===== src/rtl/combo_lock_ctrl.sv =====
// rtl/combo_lock_ctrl.sv - parametrised combination lock with lockout, open window and code change
// Optional COMBO_LOCK_MASTER_OVERRIDE_EN: a MASTER_CODE entered during ALARM ends the lockout early.
module combo_lock_ctrl #(
  parameter int DIGIT_W        = 4,
  parameter int CODE_LEN       = 4,
  parameter logic [DIGIT_W*CODE_LEN-1:0] RESET_CODE = '0,
  parameter int MAX_FAILS      = 3,
  parameter int LOCKOUT_CYCLES = 1000,
  parameter int OPEN_CYCLES    = 50
`ifdef COMBO_LOCK_MASTER_OVERRIDE_EN
  , parameter logic [DIGIT_W*CODE_LEN-1:0] MASTER_CODE = '1
`endif
) (
  input  logic                               clock,
  input  logic                               reset,
  input  logic                               digit_valid,
  input  logic [DIGIT_W-1:0]                 digit,
  input  logic                               enter,
  input  logic                               change,
  output logic                               open,
  output logic                               alarm,
  output logic                               prog,
  output logic                               code_updated,
  output logic [$clog2(MAX_FAILS+1)-1:0]     fail_count
);

  localparam int CODE_W  = DIGIT_W * CODE_LEN;
  localparam int CNT_W   = $clog2(CODE_LEN + 1);
  localparam int FAIL_W  = $clog2(MAX_FAILS + 1);
  localparam int TMR_MAX = (LOCKOUT_CYCLES > OPEN_CYCLES) ? LOCKOUT_CYCLES : OPEN_CYCLES;
  localparam int TMR_W   = $clog2(TMR_MAX + 1);

  typedef enum logic [1:0] {S_IDLE, S_OPEN, S_PROG, S_ALARM} state_t;

  state_t              state_q, state_d;
  logic [CODE_W-1:0]   code_q, code_d;
  logic [CODE_W-1:0]   buf_q, buf_d;
  logic [CNT_W-1:0]    cnt_q, cnt_d;
  logic                ovf_q, ovf_d;
  logic [FAIL_W-1:0]   fail_q, fail_d, fail_inc;
  logic [TMR_W-1:0]    tmr_q, tmr_d;
  logic                open_q, alarm_q, prog_q, upd_q, upd_d;
  logic                len_ok, match, take_digit, clr;

  assign len_ok   = (cnt_q == CNT_W'(CODE_LEN)) && !ovf_q;
  assign match    = len_ok && (buf_q == code_q);
  assign fail_inc = (fail_q == FAIL_W'(MAX_FAILS)) ? fail_q : fail_q + 1'b1;

  always_comb begin
    state_d    = state_q;
    code_d     = code_q;
    buf_d      = buf_q;
    cnt_d      = cnt_q;
    ovf_d      = ovf_q;
    fail_d     = fail_q;
    tmr_d      = '0;
    upd_d      = 1'b0;
    take_digit = 1'b0;
    clr        = 1'b0;

    case (state_q)
      S_IDLE: begin
        if (enter || change) begin
          clr = 1'b1;
          if (match) begin
            fail_d  = '0;
            state_d = enter ? S_OPEN : S_PROG;
          end else begin
            fail_d = fail_inc;
            if (fail_inc == FAIL_W'(MAX_FAILS)) state_d = S_ALARM;
          end
        end else if (digit_valid) begin
          take_digit = 1'b1;
        end
      end
      S_OPEN: begin
        if (tmr_q == TMR_W'(OPEN_CYCLES - 1)) state_d = S_IDLE;
        else                                   tmr_d   = tmr_q + 1'b1;
      end
      S_PROG: begin
        if (enter) begin
          clr     = 1'b1;
          state_d = S_IDLE;
          if (len_ok) begin
            code_d = buf_q;
            upd_d  = 1'b1;
          end
        end else if (change) begin
          clr     = 1'b1;
          state_d = S_IDLE;
        end else if (digit_valid) begin
          take_digit = 1'b1;
        end
      end
      default: begin
        if (tmr_q == TMR_W'(LOCKOUT_CYCLES - 1)) begin
          state_d = S_IDLE;
          fail_d  = '0;
          clr     = 1'b1;
        end else begin
          tmr_d = tmr_q + 1'b1;
`ifdef COMBO_LOCK_MASTER_OVERRIDE_EN
          if (enter) begin
            clr = 1'b1;
            if (len_ok && (buf_q == MASTER_CODE)) begin
              state_d = S_IDLE;
              fail_d  = '0;
            end
          end else if (!change && digit_valid) begin
            take_digit = 1'b1;
          end
`endif
        end
      end
    endcase

    // Digit 0 lands in the MSBs; digits past CODE_LEN only mark overflow.
    if (take_digit) begin
      if (cnt_q == CNT_W'(CODE_LEN)) begin
        ovf_d = 1'b1;
      end else begin
        for (int i = 0; i < CODE_LEN; i++) begin
          if (cnt_q == CNT_W'(i)) buf_d[(CODE_LEN-1-i)*DIGIT_W +: DIGIT_W] = digit;
        end
        cnt_d = cnt_q + 1'b1;
      end
    end

    if (clr) begin
      buf_d = '0;
      cnt_d = '0;
      ovf_d = 1'b0;
    end
  end

  always_ff @(posedge clock) begin
    if (reset) begin
      state_q <= S_IDLE;
      code_q  <= RESET_CODE;
      buf_q   <= '0;
      cnt_q   <= '0;
      ovf_q   <= 1'b0;
      fail_q  <= '0;
      tmr_q   <= '0;
      open_q  <= 1'b0;
      alarm_q <= 1'b0;
      prog_q  <= 1'b0;
      upd_q   <= 1'b0;
    end else begin
      state_q <= state_d;
      code_q  <= code_d;
      buf_q   <= buf_d;
      cnt_q   <= cnt_d;
      ovf_q   <= ovf_d;
      fail_q  <= fail_d;
      tmr_q   <= tmr_d;
      open_q  <= (state_d == S_OPEN);
      alarm_q <= (state_d == S_ALARM);
      prog_q  <= (state_d == S_PROG);
      upd_q   <= upd_d;
    end
  end

  assign open         = open_q;
  assign alarm        = alarm_q;
  assign prog         = prog_q;
  assign code_updated = upd_q;
  assign fail_count   = fail_q;

endmodule


===== config.mk =====
export PLATFORM = asap7
export DESIGN_NAME = combo_lock_ctrl
export DESIGN_NICKNAME = d
export VERILOG_FILES = /design/src/rtl/combo_lock_ctrl.sv
export SDC_FILE = /design/constraint.sdc
export NUM_CORES = 1
export LEC_CHECK = 0
export BUFFER_PORTS_ARGS = -buffer_cell BUFx3_ASAP7_75t_R
export CORE_MARGIN = 2
export CORE_UTILIZATION = 30
export CORNER = WC
export DETAILED_ROUTE_END_ITERATION = 8
export HOLD_SLACK_MARGIN = 5.0
export SETUP_SLACK_MARGIN = 15.0
export SLEW_MARGIN = 20
export SYNTH_ARGS = -nofsm -noshare
export SYNTH_HDL_FRONTEND = slang
export SYNTH_SLANG_ARGS = --single-unit

===== constraint.sdc =====
# times in ps, capacitances in fF
create_clock -name clock -period 850 [get_ports clock]
set_input_delay 170 -clock clock [delete_from_list [all_inputs] [get_ports clock]]
set_output_delay 170 -clock clock [all_outputs]
set_load 5 [all_outputs]

==> metrics.yaml, run 1 <==
slowest_delay_ps: 114
ys_async_sr_fraction_pct: 0
cts_buffers: 5
critPathSlowestCell: "DFFHQNx1"
syn-cell-area_um2: 39.3
hold_depth: 2
synth_fp_nets: 315
cp.required_ps: 935
die_area_um2: 238
synth_largest_area_cell: "DFFHQNx1"
grt_max_degree: 23
worstPathArrival_ps: 608
reg2reg_depth: 5
synth_xor_xnor_area_share_pct: 7.76
use_m2_pct: 7.22
synth_fa_ha_area_share_pct: 0
ctsHtreeMaxLevel: 2
post-route-period-util_pct: 61.6
port_buffers: 14
rows: 41
avgViaCountPerCell: 6.14
rsz0062_at_grt: "false"
power.total_w: 0.000125
cts_tree: "done"
ys_dominant_reg_cell: "DFFHQNx1"
antennaDiodeCount: 0
cp_num_buf_inv: 0
yosysMostFrequentCell: "DFFHQNx1"
p_leak_nw: 538
max_cap_violations: 0
busiest_layer: "M2"
dr.first_iter.drc_count: 78
placed_area_um2: 39.4
ioPinCount: 15
clock-root-buffer: "BUFx4"
hold_viol: 0
core_um2: 126
setup_violations: 0
cts_num_sinks: 54
cp.depth: 5
yosysWarnings: 1
finalCriticalPeriod_ps: 523
tns_ps: 0
gr-total-overflow: 0
endpoint_kind: "flip-flop"
post-cts-setup-buffers: 0
outcome: "finished, final reports clean"
clockBufferDepth: 2
ys_seq_area_share_pct: 40.1
antenna_left: 0
num_vias: 2246
die_w_um: 15.4
synth_comb_area_leader: "simple AND/OR/NAND/NOR gates"
netlist_instances: 306
cp_top_family: "simple AND/OR/NAND/NOR gates"
critical_path_class: "flip-flop to flip-flop"
power_density_nw_per_um2: 3110
yosys.area_share.simple_pct: 23.4
m3_usage_pct: 5.70
cts.reportedPaths.clkPinSlew_ps: 46
path_cells: "OR3x1 > OR4x1 > OR5x1 > OA211x2 > OA211x2"
synth-seq-cells: 54
wl_per_cell_um: 1.67
synth_compound_area_share_pct: 16.0
grt_pass1_wl_um: 978
start_util_pct: 31.3
fin_area_um2: 40.3
syn2layout_area_growth_pct: 2.67
maxSlewViolCount: 0
dp_hpwl_um: 427
vdd_drop_max_mv: 1.10
nFillCells: 571
cp-start-kind: "flip-flop"
synth.distinct_cells: 25
cts_resized: 0
crit_top_cell: "OA211x2"
synth_top_area_share_pct: 40.1
syn_area_per_cell_um2: 0.128
hold_path_class: "flip-flop to flip-flop"
final_layout_size_suffix_gt1_share_pct: 34.9
worstPathMaxFanout: 20
clock_latency_ps: 87
grt_util_m4_pct: 1.33
grt_usage_pct: 3.06
die_y_um: 15.4
seq_area_um2: 15.7
wl_um: 613
nets: 292
first_pass_iters: 4
finish.utilization_pct: 32.1
hold_buffers: 0
fin_skew_ps: 7.16
fmax_mhz: 1910
slew_headroom_pct: 29.1
drc: 0
synth_area_leaders: "DFFHQNx1 (40%), OA211x2 (10%), NAND2x1 (9.1%)"
multi_input_comb_area_um2: 18.5
gp_congestion: 0.518
grt_pass1_vias: 2103
worst_pin_slew_ps: 227
synth_top_cells_by_count: "DFFHQNx1 (54), NAND2x1 (41), INVx1 (34), OA211x2 (34), BUFx2 (27)"
[registers in the layout, indices dropped and copies added, names as in the netlist]
name	flops
code_updated	1
ovf_q	1
alarm	1
cnt_q	3
buf_q	16
fail_count	2
prog	1
tmr_q	10
open	1
code_q	16
state_q	2
[worst register-to-register path: stages, from the launching register on]
cell and delay (ps):
DFFHQNx1 114, OR3x1 68, OR4x1 67, OR5x1 95, OA211x2 93, OA211x2 85
[cells by family after synthesis]
| family | Yosys count |
|---|---|
| flops | 54 |
| xor+xnor | 19 |
| simple gates | 100 |
| compound gates | 54 |
| buf+inv | 79 |
[path summary, 6_finish.rpt]
check / startpoint / endpoint / slack [ps]
setup / recovery: tmr_q[0] / buf_q[10] / 327
hold / removal: ovf_q / ovf_q / 106
setup reg to reg: tmr_q[0] / buf_q[10] / 327
hold reg to reg: ovf_q / ovf_q / 106
[cells in the final DEF (no fill, tap or decap), drive strengths merged]
master | synthesis | routed
NAND2 | 41 | 41
AO32 | 1 | 1
OA211 | 34 | 34
AOI211 | 2 | 2
OAI21 | 2 | 2
DFFHQN | 54 | 54
AO211 | 1 | 1
INV | 34 | 36
AND4 | 4 | 4
AO21 | 5 | 5
BUF | 45 | 21
OR3 | 8 | 8
AND3 | 17 | 17
OR2 | 5 | 5
OR5 | 2 | 2
OA21 | 8 | 8
AOI21 | 1 | 1
AND5 | 4 | 4
OR4 | 3 | 3
NOR2 | 5 | 5
XNOR2 | 17 | 17
XOR2 | 2 | 2
NAND3 | 2 | 2
AND2 | 9 | 9
[through the flow]
step                hold WS (ps)  instances  setup slack (ps)
floorplan                    102        306               345
global placement             105        358               319
detailed placement           104        358               314
CTS                          106        366               329
global route                 111        366               313
finish                       106        366               327
[area by class of cell]
| type | instances | area share (%) |
|---|---|---|
| Clock buffer | 6 | 1.77 |
| Clock inverter | 2 | 0.470 |
| Inverter | 34 | 3.69 |
| Multi-Input combinational cell | 173 | 45.9 |
| Sequential cell | 54 | 39.1 |
| Tap cell | 82 | 5.93 |
| Timing Repair Buffer | 15 | 3.22 |
[metal layers]
metal  routed length (um)  up-vias
M7                      0        -
M3                    285       61
M4                     33        9
M1                      -      944
M2                    283     1232
M6                      0        0
M5                     10        0
[power breakdown]
part	leakage (nW)	internal, W	switching [W]	total, W
Sequential	136	0.0000638	0.00000334	0.0000673
Combinational	386	0.0000116	0.0000130	0.0000250
Clock	15.7	0.0000134	0.0000195	0.0000329
Total	538	0.0000889	0.0000358	0.000125
(Power assumes the default switching activity.)
==> inputs of run 2 (changes only) <==
- clock period: 850 -> 505 ps (I/O delays scaled with it)
==> metrics.yaml, run 2 (synthesis results as in run 1) <==
reg2reg_depth: 5  # unchanged
clockBufferDepth: 2  # unchanged
cp_num_buf_inv: 0  # unchanged
endpoint_kind: "flip-flop"  # unchanged
die_w_um: 15.4  # unchanged
post-route-period-util_pct: 93.4  # was 61.6%
first_pass_iters: 4  # unchanged
antennaDiodeCount: 0  # unchanged
cp.required_ps: 590  # was 935 ps
clock-root-buffer: "BUFx4"  # unchanged
worstPathMaxFanout: 20  # unchanged
placed_area_um2: 39.9  # was 39.4 um^2
outcome: "finished, final reports clean"  # unchanged
ioPinCount: 15  # unchanged
critPathSlowestCell: "OA211x2"  # was DFFHQNx1
hp-start: "digit[0]"  # was ovf_q
max_cap_violations: 0  # unchanged
reg2reg_from: "tmr_q[0]"  # unchanged
hold_depth: 2  # unchanged
power_density_nw_per_um2: 5360  # was 3110 nW/um^2
worst_pin_slew_ps: 147  # was 227 ps
r2r_slack_ps: 33  # was 327 ps
path_cells: "OR3x1 > OR4x1 > OR5x1 > OA211x2 > OA211x2"  # unchanged
drc: 0  # unchanged
die_y_um: 15.4  # unchanged
cts_resized: 0  # unchanged
hold_path_class: "input port to flip-flop"  # was flip-flop to flip-flop
grt_pass1_wl_um: 1000  # was 978 um
cp_top_family: "simple AND/OR/NAND/NOR gates"  # unchanged
final_layout_size_suffix_gt1_share_pct: 36.2  # was 34.9%
gp_congestion: 0.521  # was 0.518
wl_um: 612  # was 613 um
rsz0062_at_grt: "false"  # unchanged
finalCriticalPeriod_ps: 472  # was 523 ps
antenna_left: 0  # unchanged
power.total_w: 0.000219  # was 0.000125 W
fmax_mhz: 2120  # was 1910 MHz
grt_max_degree: 33  # was 23
rows: 41  # unchanged
r2r-end: "buf_q[10]"  # unchanged
ctsHtreeMaxLevel: 2  # unchanged
cts_num_sinks: 54  # unchanged
gr-total-overflow: 0  # unchanged
final_cell_mix: "DFFHQNx1 (54), NAND2x1 (41), INVx1 (34), OA211x2 (34)"  # unchanged
num_vias: 2315  # was 2246
dp_hpwl_um: 431  # was 427 um
fin_skew_ps: 6.75  # was 7.16 ps
critical_path_class: "flip-flop to flip-flop"  # unchanged
layout_commonest_cell: "DFFHQNx1"  # unchanged
dr.first_iter.drc_count: 42  # was 78
nets: 298  # was 292
vdd_drop_max_mv: 1.75  # was 1.10 mV
maxSlewViolCount: 0  # unchanged
crit_top_cell: "OA211x2"  # unchanged
cts_buffers: 5  # unchanged
grt_pass1_vias: 2150  # was 2103
syn2layout_area_growth_pct: 4.31  # was 2.67%
wl_per_cell_um: 1.65  # was 1.67 um
cts.reportedPaths.clkPinSlew_ps: 46  # about the same
hold_viol: 0  # unchanged
slowest_delay_ps: 90  # was 114 ps
hold_end: "buf_q[8]"  # was ovf_q
cts_tree: "done"  # unchanged
cp-start-kind: "flip-flop"  # unchanged
avgViaCountPerCell: 6.22  # was 6.14
fin_area_um2: 41.0  # was 40.3 um^2
worstPathArrival_ps: 556  # was 608 ps
reg.largest.list: "buf_q: 16 flops, code_q: 16 flops, tmr_q: 10 flops"  # unchanged
core_um2: 126  # unchanged
grt_usage_pct: 3.13  # was 3.06%
post-cts-setup-buffers: 0  # unchanged
port_buffers: 14  # unchanged
clock_latency_ps: 86  # was 87 ps
setup_violations: 0  # unchanged
tns_ps: 0  # unchanged
hold_buffers: 0  # unchanged
p_leak_nw: 552  # was 538 nW
slew_headroom_pct: 54.2  # was 29.1%
die_area_um2: 238  # unchanged
start_util_pct: 31.3  # unchanged
## run 2: changes by cell type in the layout (fill, tap and decap cells not counted)
cell,change
BUFx2,+6
BUFx10,-1
BUFx24,+1
BUFx3,+1
INVx6,-1
## run 2: per-layer routing
| metal | GRT usage (%) | wire length (um) |
|---|---|---|
| M2 | 7.54 | 280 |
| M5 | 0.621 | 12 |
| M6 | 0 | 0 |
| M7 | 0 | 0 |
| M4 | 1.28 | 40 |
| M3 | 5.80 | 280 |
## run 2: per-stage QoR
stage	hold WS [ps]	util (%)	worst slack, ps	instances
floorplan	102	-	16.7	306
global placement	107	31.8	42.7	364
detailed placement	105	31.8	38.1	364
CTS	60.2	32.6	34.1	372
global route	57.0	32.6	21.3	372
finish	61.1	32.6	33.5	372
## run 2: layout make-up
| type | instances | area, um^2 |
|---|---|---|
| Multi-Input combinational cell | 173 | 18.5 |
| Tap cell | 82 | 2.39 |
| Clock inverter | 1 | 0.0729 |
| Clock buffer | 7 | 1.02 |
| Fill cell | 572 | 84.6 |
| Timing Repair Buffer | 21 | 1.75 |
| Inverter | 34 | 1.49 |
| Sequential cell | 54 | 15.7 |
## run 2: where the power goes
group	total [W]	switching, W	internal [W]	leakage (nW)
Clock	0.0000637	0.0000319	0.0000318	20.2
Sequential	0.000113	0.00000533	0.000107	136
Combinational	0.0000427	0.0000223	0.0000199	395
## run 2: worst max-delay path by stage
stage / start / end / cells past startpoint
global route: tmr_q[2] / tmr_q[9] / 7
floorplan: tmr_q[0] / buf_q[10] / 7
global placement: tmr_q[2] / tmr_q[9] / 7
finish: tmr_q[0] / buf_q[10] / 5
detailed placement: tmr_q[2] / tmr_q[9] / 7
CTS: tmr_q[2] / tmr_q[9] / 7
==> inputs of run 3 (changes only) <==
- CORE_UTILIZATION: 30 -> 40
==> metrics.yaml, run 3 (synthesis results as in run 1) <==
hold_end: "fail_count[0]"  # was buf_q[8]
ioPinCount: 15  # unchanged
cts_buffers: 5  # unchanged
dr.first_iter.drc_count: 44  # was 42
clock_latency_ps: 87  # was 86 ps
drc: 0  # unchanged
hp-start: "reset"  # was digit[0]
cp-start-kind: "flip-flop"  # unchanged
reg.largest.list: "buf_q: 16 flops, code_q: 16 flops, tmr_q: 10 flops"  # unchanged
antennaDiodeCount: 0  # unchanged
layout_commonest_cell: "DFFHQNx1"  # unchanged
combPwrFrac_pct: 21.7  # was 19.5%
syn2layout_area_growth_pct: 2.71  # was 4.31%
dp_hpwl_um: 434  # was 431 um
detail_route.wirelength.m2_um: 263  # was 280 um
outcome: "finished, final reports clean"  # unchanged
rsz0062_at_grt: "false"  # unchanged
first_pass_iters: 4  # unchanged
gr-total-overflow: 0  # unchanged
post-route-period-util_pct: 94.3  # was 93.4%
p_sw_w: 0.0000578  # was 0.0000596 W
finalCriticalPeriod_ps: 476  # was 472 ps
hold_viol: 0  # unchanged
reg2reg_from: "tmr_q[1]"  # was tmr_q[0]
worst_pin_slew_ps: 134  # was 147 ps
power_frac_seq_pct: 57.2  # was 51.5%
p_int_w: 0.000139  # was 0.000159 W
hold_depth: 3  # was 2
cp.required_ps: 569  # was 590 ps
grt_pass1_wl_um: 979  # was 1000 um
wl_um: 587  # was 612 um
wl_per_cell_um: 1.62  # was 1.65 um
clockBufferDepth: 2  # unchanged
rows: 36  # was 41
die_w_um: 13.9  # was 15.4 um
power_density_nw_per_um2: 4900  # was 5360 nW/um^2
sw_frac_of_total_pct: 29.2  # was 27.2%
reg2reg_depth: 7  # was 5
max_cap_violations: 0  # unchanged
grt_pass1_vias: 2108  # was 2150
r2r_slack_ps: 29  # was 33 ps
p_clk_share_pct: 21.0  # was 29.1%
worstPathArrival_ps: 541  # was 556 ps
clock-root-buffer: "BUFx2"  # was BUFx4
gp_congestion: 0.509  # was 0.521
fmax_mhz: 2100  # was 2120 MHz
cts_num_sinks: 54  # unchanged
cts.reportedPaths.clkPinSlew_ps: 74  # was 46 ps
r2r-end: "tmr_q[9]"  # was buf_q[10]
hold_path_class: "input port to flip-flop"  # unchanged
die_area_um2: 193  # was 238 um^2
multi_input_comb_area_um2: 18.5  # unchanged
slew_headroom_pct: 58.0  # was 54.2%
endpoint_kind: "flip-flop"  # unchanged
grt_usage_pct: 3.78  # was 3.13%
core_um2: 95.5  # was 126 um^2
seq_area_um2: 15.7  # unchanged
grt_max_degree: 24  # was 33
nets: 300  # was 298
finish.utilization_pct: 42.2  # was 32.6%
cts_tree: "done"  # unchanged
avgViaCountPerCell: 6.11  # was 6.22
p_leak_nw: 545  # was 552 nW
antenna_left: 0  # unchanged
maxSlewViolCount: 0  # unchanged
fin_skew_ps: 11.1  # was 6.75 ps
vdd_drop_max_mv: 2.00  # was 1.75 mV
critical_path_class: "flip-flop to flip-flop"  # unchanged
tns_ps: 0  # unchanged
m3_length_um: 283  # was 280 um
port_buffers: 14  # unchanged
nFillCells: 490  # was 572
final_layout_size_suffix_gt1_share_pct: 36.4  # was 36.2%
die_y_um: 13.9  # was 15.4 um
setup_violations: 0  # unchanged
start_util_pct: 41.1  # was 31.3%
worstPathMaxFanout: 4  # was 20
final_cell_mix: "DFFHQNx1 (54), NAND2x1 (41), INVx1 (34), OA211x2 (34)"  # unchanged
ctsHtreeMaxLevel: 2  # unchanged
num_vias: 2218  # was 2315
dr_wl_m4_um: 30  # was 40 um
[run 3: cell count changes in the layout (fill, tap and decap cells not counted)]
cell    previous run  this run
BUFx24             1         0
BUFx3             15        14
BUFx4f             0         1
BUFx2              7        13
BUFx6f             0         1
BUFx4              5         0
[run 3: worst max path at each step]
stage / from / slack [ps] / depth (start not counted) / endpoint
final: tmr_q[1] / 29 / 7 / tmr_q[9]
after global routing: buf_q[1] / 16 / 6 / prog
after CTS: tmr_q[1] / 23 / 7 / tmr_q[9]
after detailed placement: tmr_q[1] / 37 / 7 / tmr_q[9]
after global placement: tmr_q[1] / 42 / 7 / tmr_q[9]
after floorplan: tmr_q[0] / 17 / 7 / buf_q[10]
[run 3: power groups by stage]
stage | sequential [W] | clock, W | combinational [W]
final | 0.000113 | 0.0000416 | 0.0000429
after global routing | 0.000114 | 0.0000450 | 0.0000457
after CTS | 0.000113 | 0.0000426 | 0.0000435
after detailed placement | 0.000117 | 0 | 0.0000432
after floorplan | 0.000116 | 0 | 0.0000378
after global placement | 0.000117 | 0 | 0.0000431
[run 3: worst max-delay path, stage by stage, from the launching register on]
cell,delay (ps)
DFFHQNx1,95
BUFx2,45
OR4x1,73
OR3x1,60
OR3x1,59
OR2x2,44
XOR2x2,49
AND2x2,28
[run 3: final cells by class]
cell class | instances | area share, %
Clock inverter | 1 | 0.181
Sequential cell | 54 | 39.0
Inverter | 34 | 3.69
Timing Repair Buffer | 23 | 4.84
Multi-Input combinational cell | 173 | 45.8
Tap cell | 72 | 5.21
Clock buffer | 6 | 1.19
[run 3: repair_timing]
action,in CTS,in global routing
setup buffers,0,2
hold buffers,0,0
endpoints found under the setup margin,0,1
gates resized for setup,0,0
[run 3: per-layer routing]
| layer | GRT usage, % | up-vias | share of wire (%) |
|---|---|---|---|
| M4 | 1.50 | 14 | 5.1 |
| M5 | 0.873 | 0 | 1.7 |
| M2 | 8.75 | 1190 | 45 |
| M6 | 0 | 0 | 0 |
| M3 | 7.27 | 55 | 48 |
| M7 | 0 | - | 0 |
| M1 | - | 959 | - |
[run 3: through the flow]
stage	hold WS (ps)	area [um^2]	std cells	setup WS (ps)	power, W
4_1_cts	46.5	40.2	361	23.0	0.000199
5_1_grt	40.4	40.3	363	16.5	0.000204
6_report	45.4	40.3	363	28.8	0.000198
3_5_place_dp	105	39.6	354	37.5	0.000161
3_3_place_gp	106	39.6	354	42.3	0.000161
2_1_floorplan	102	39.3	306	16.7	0.000154
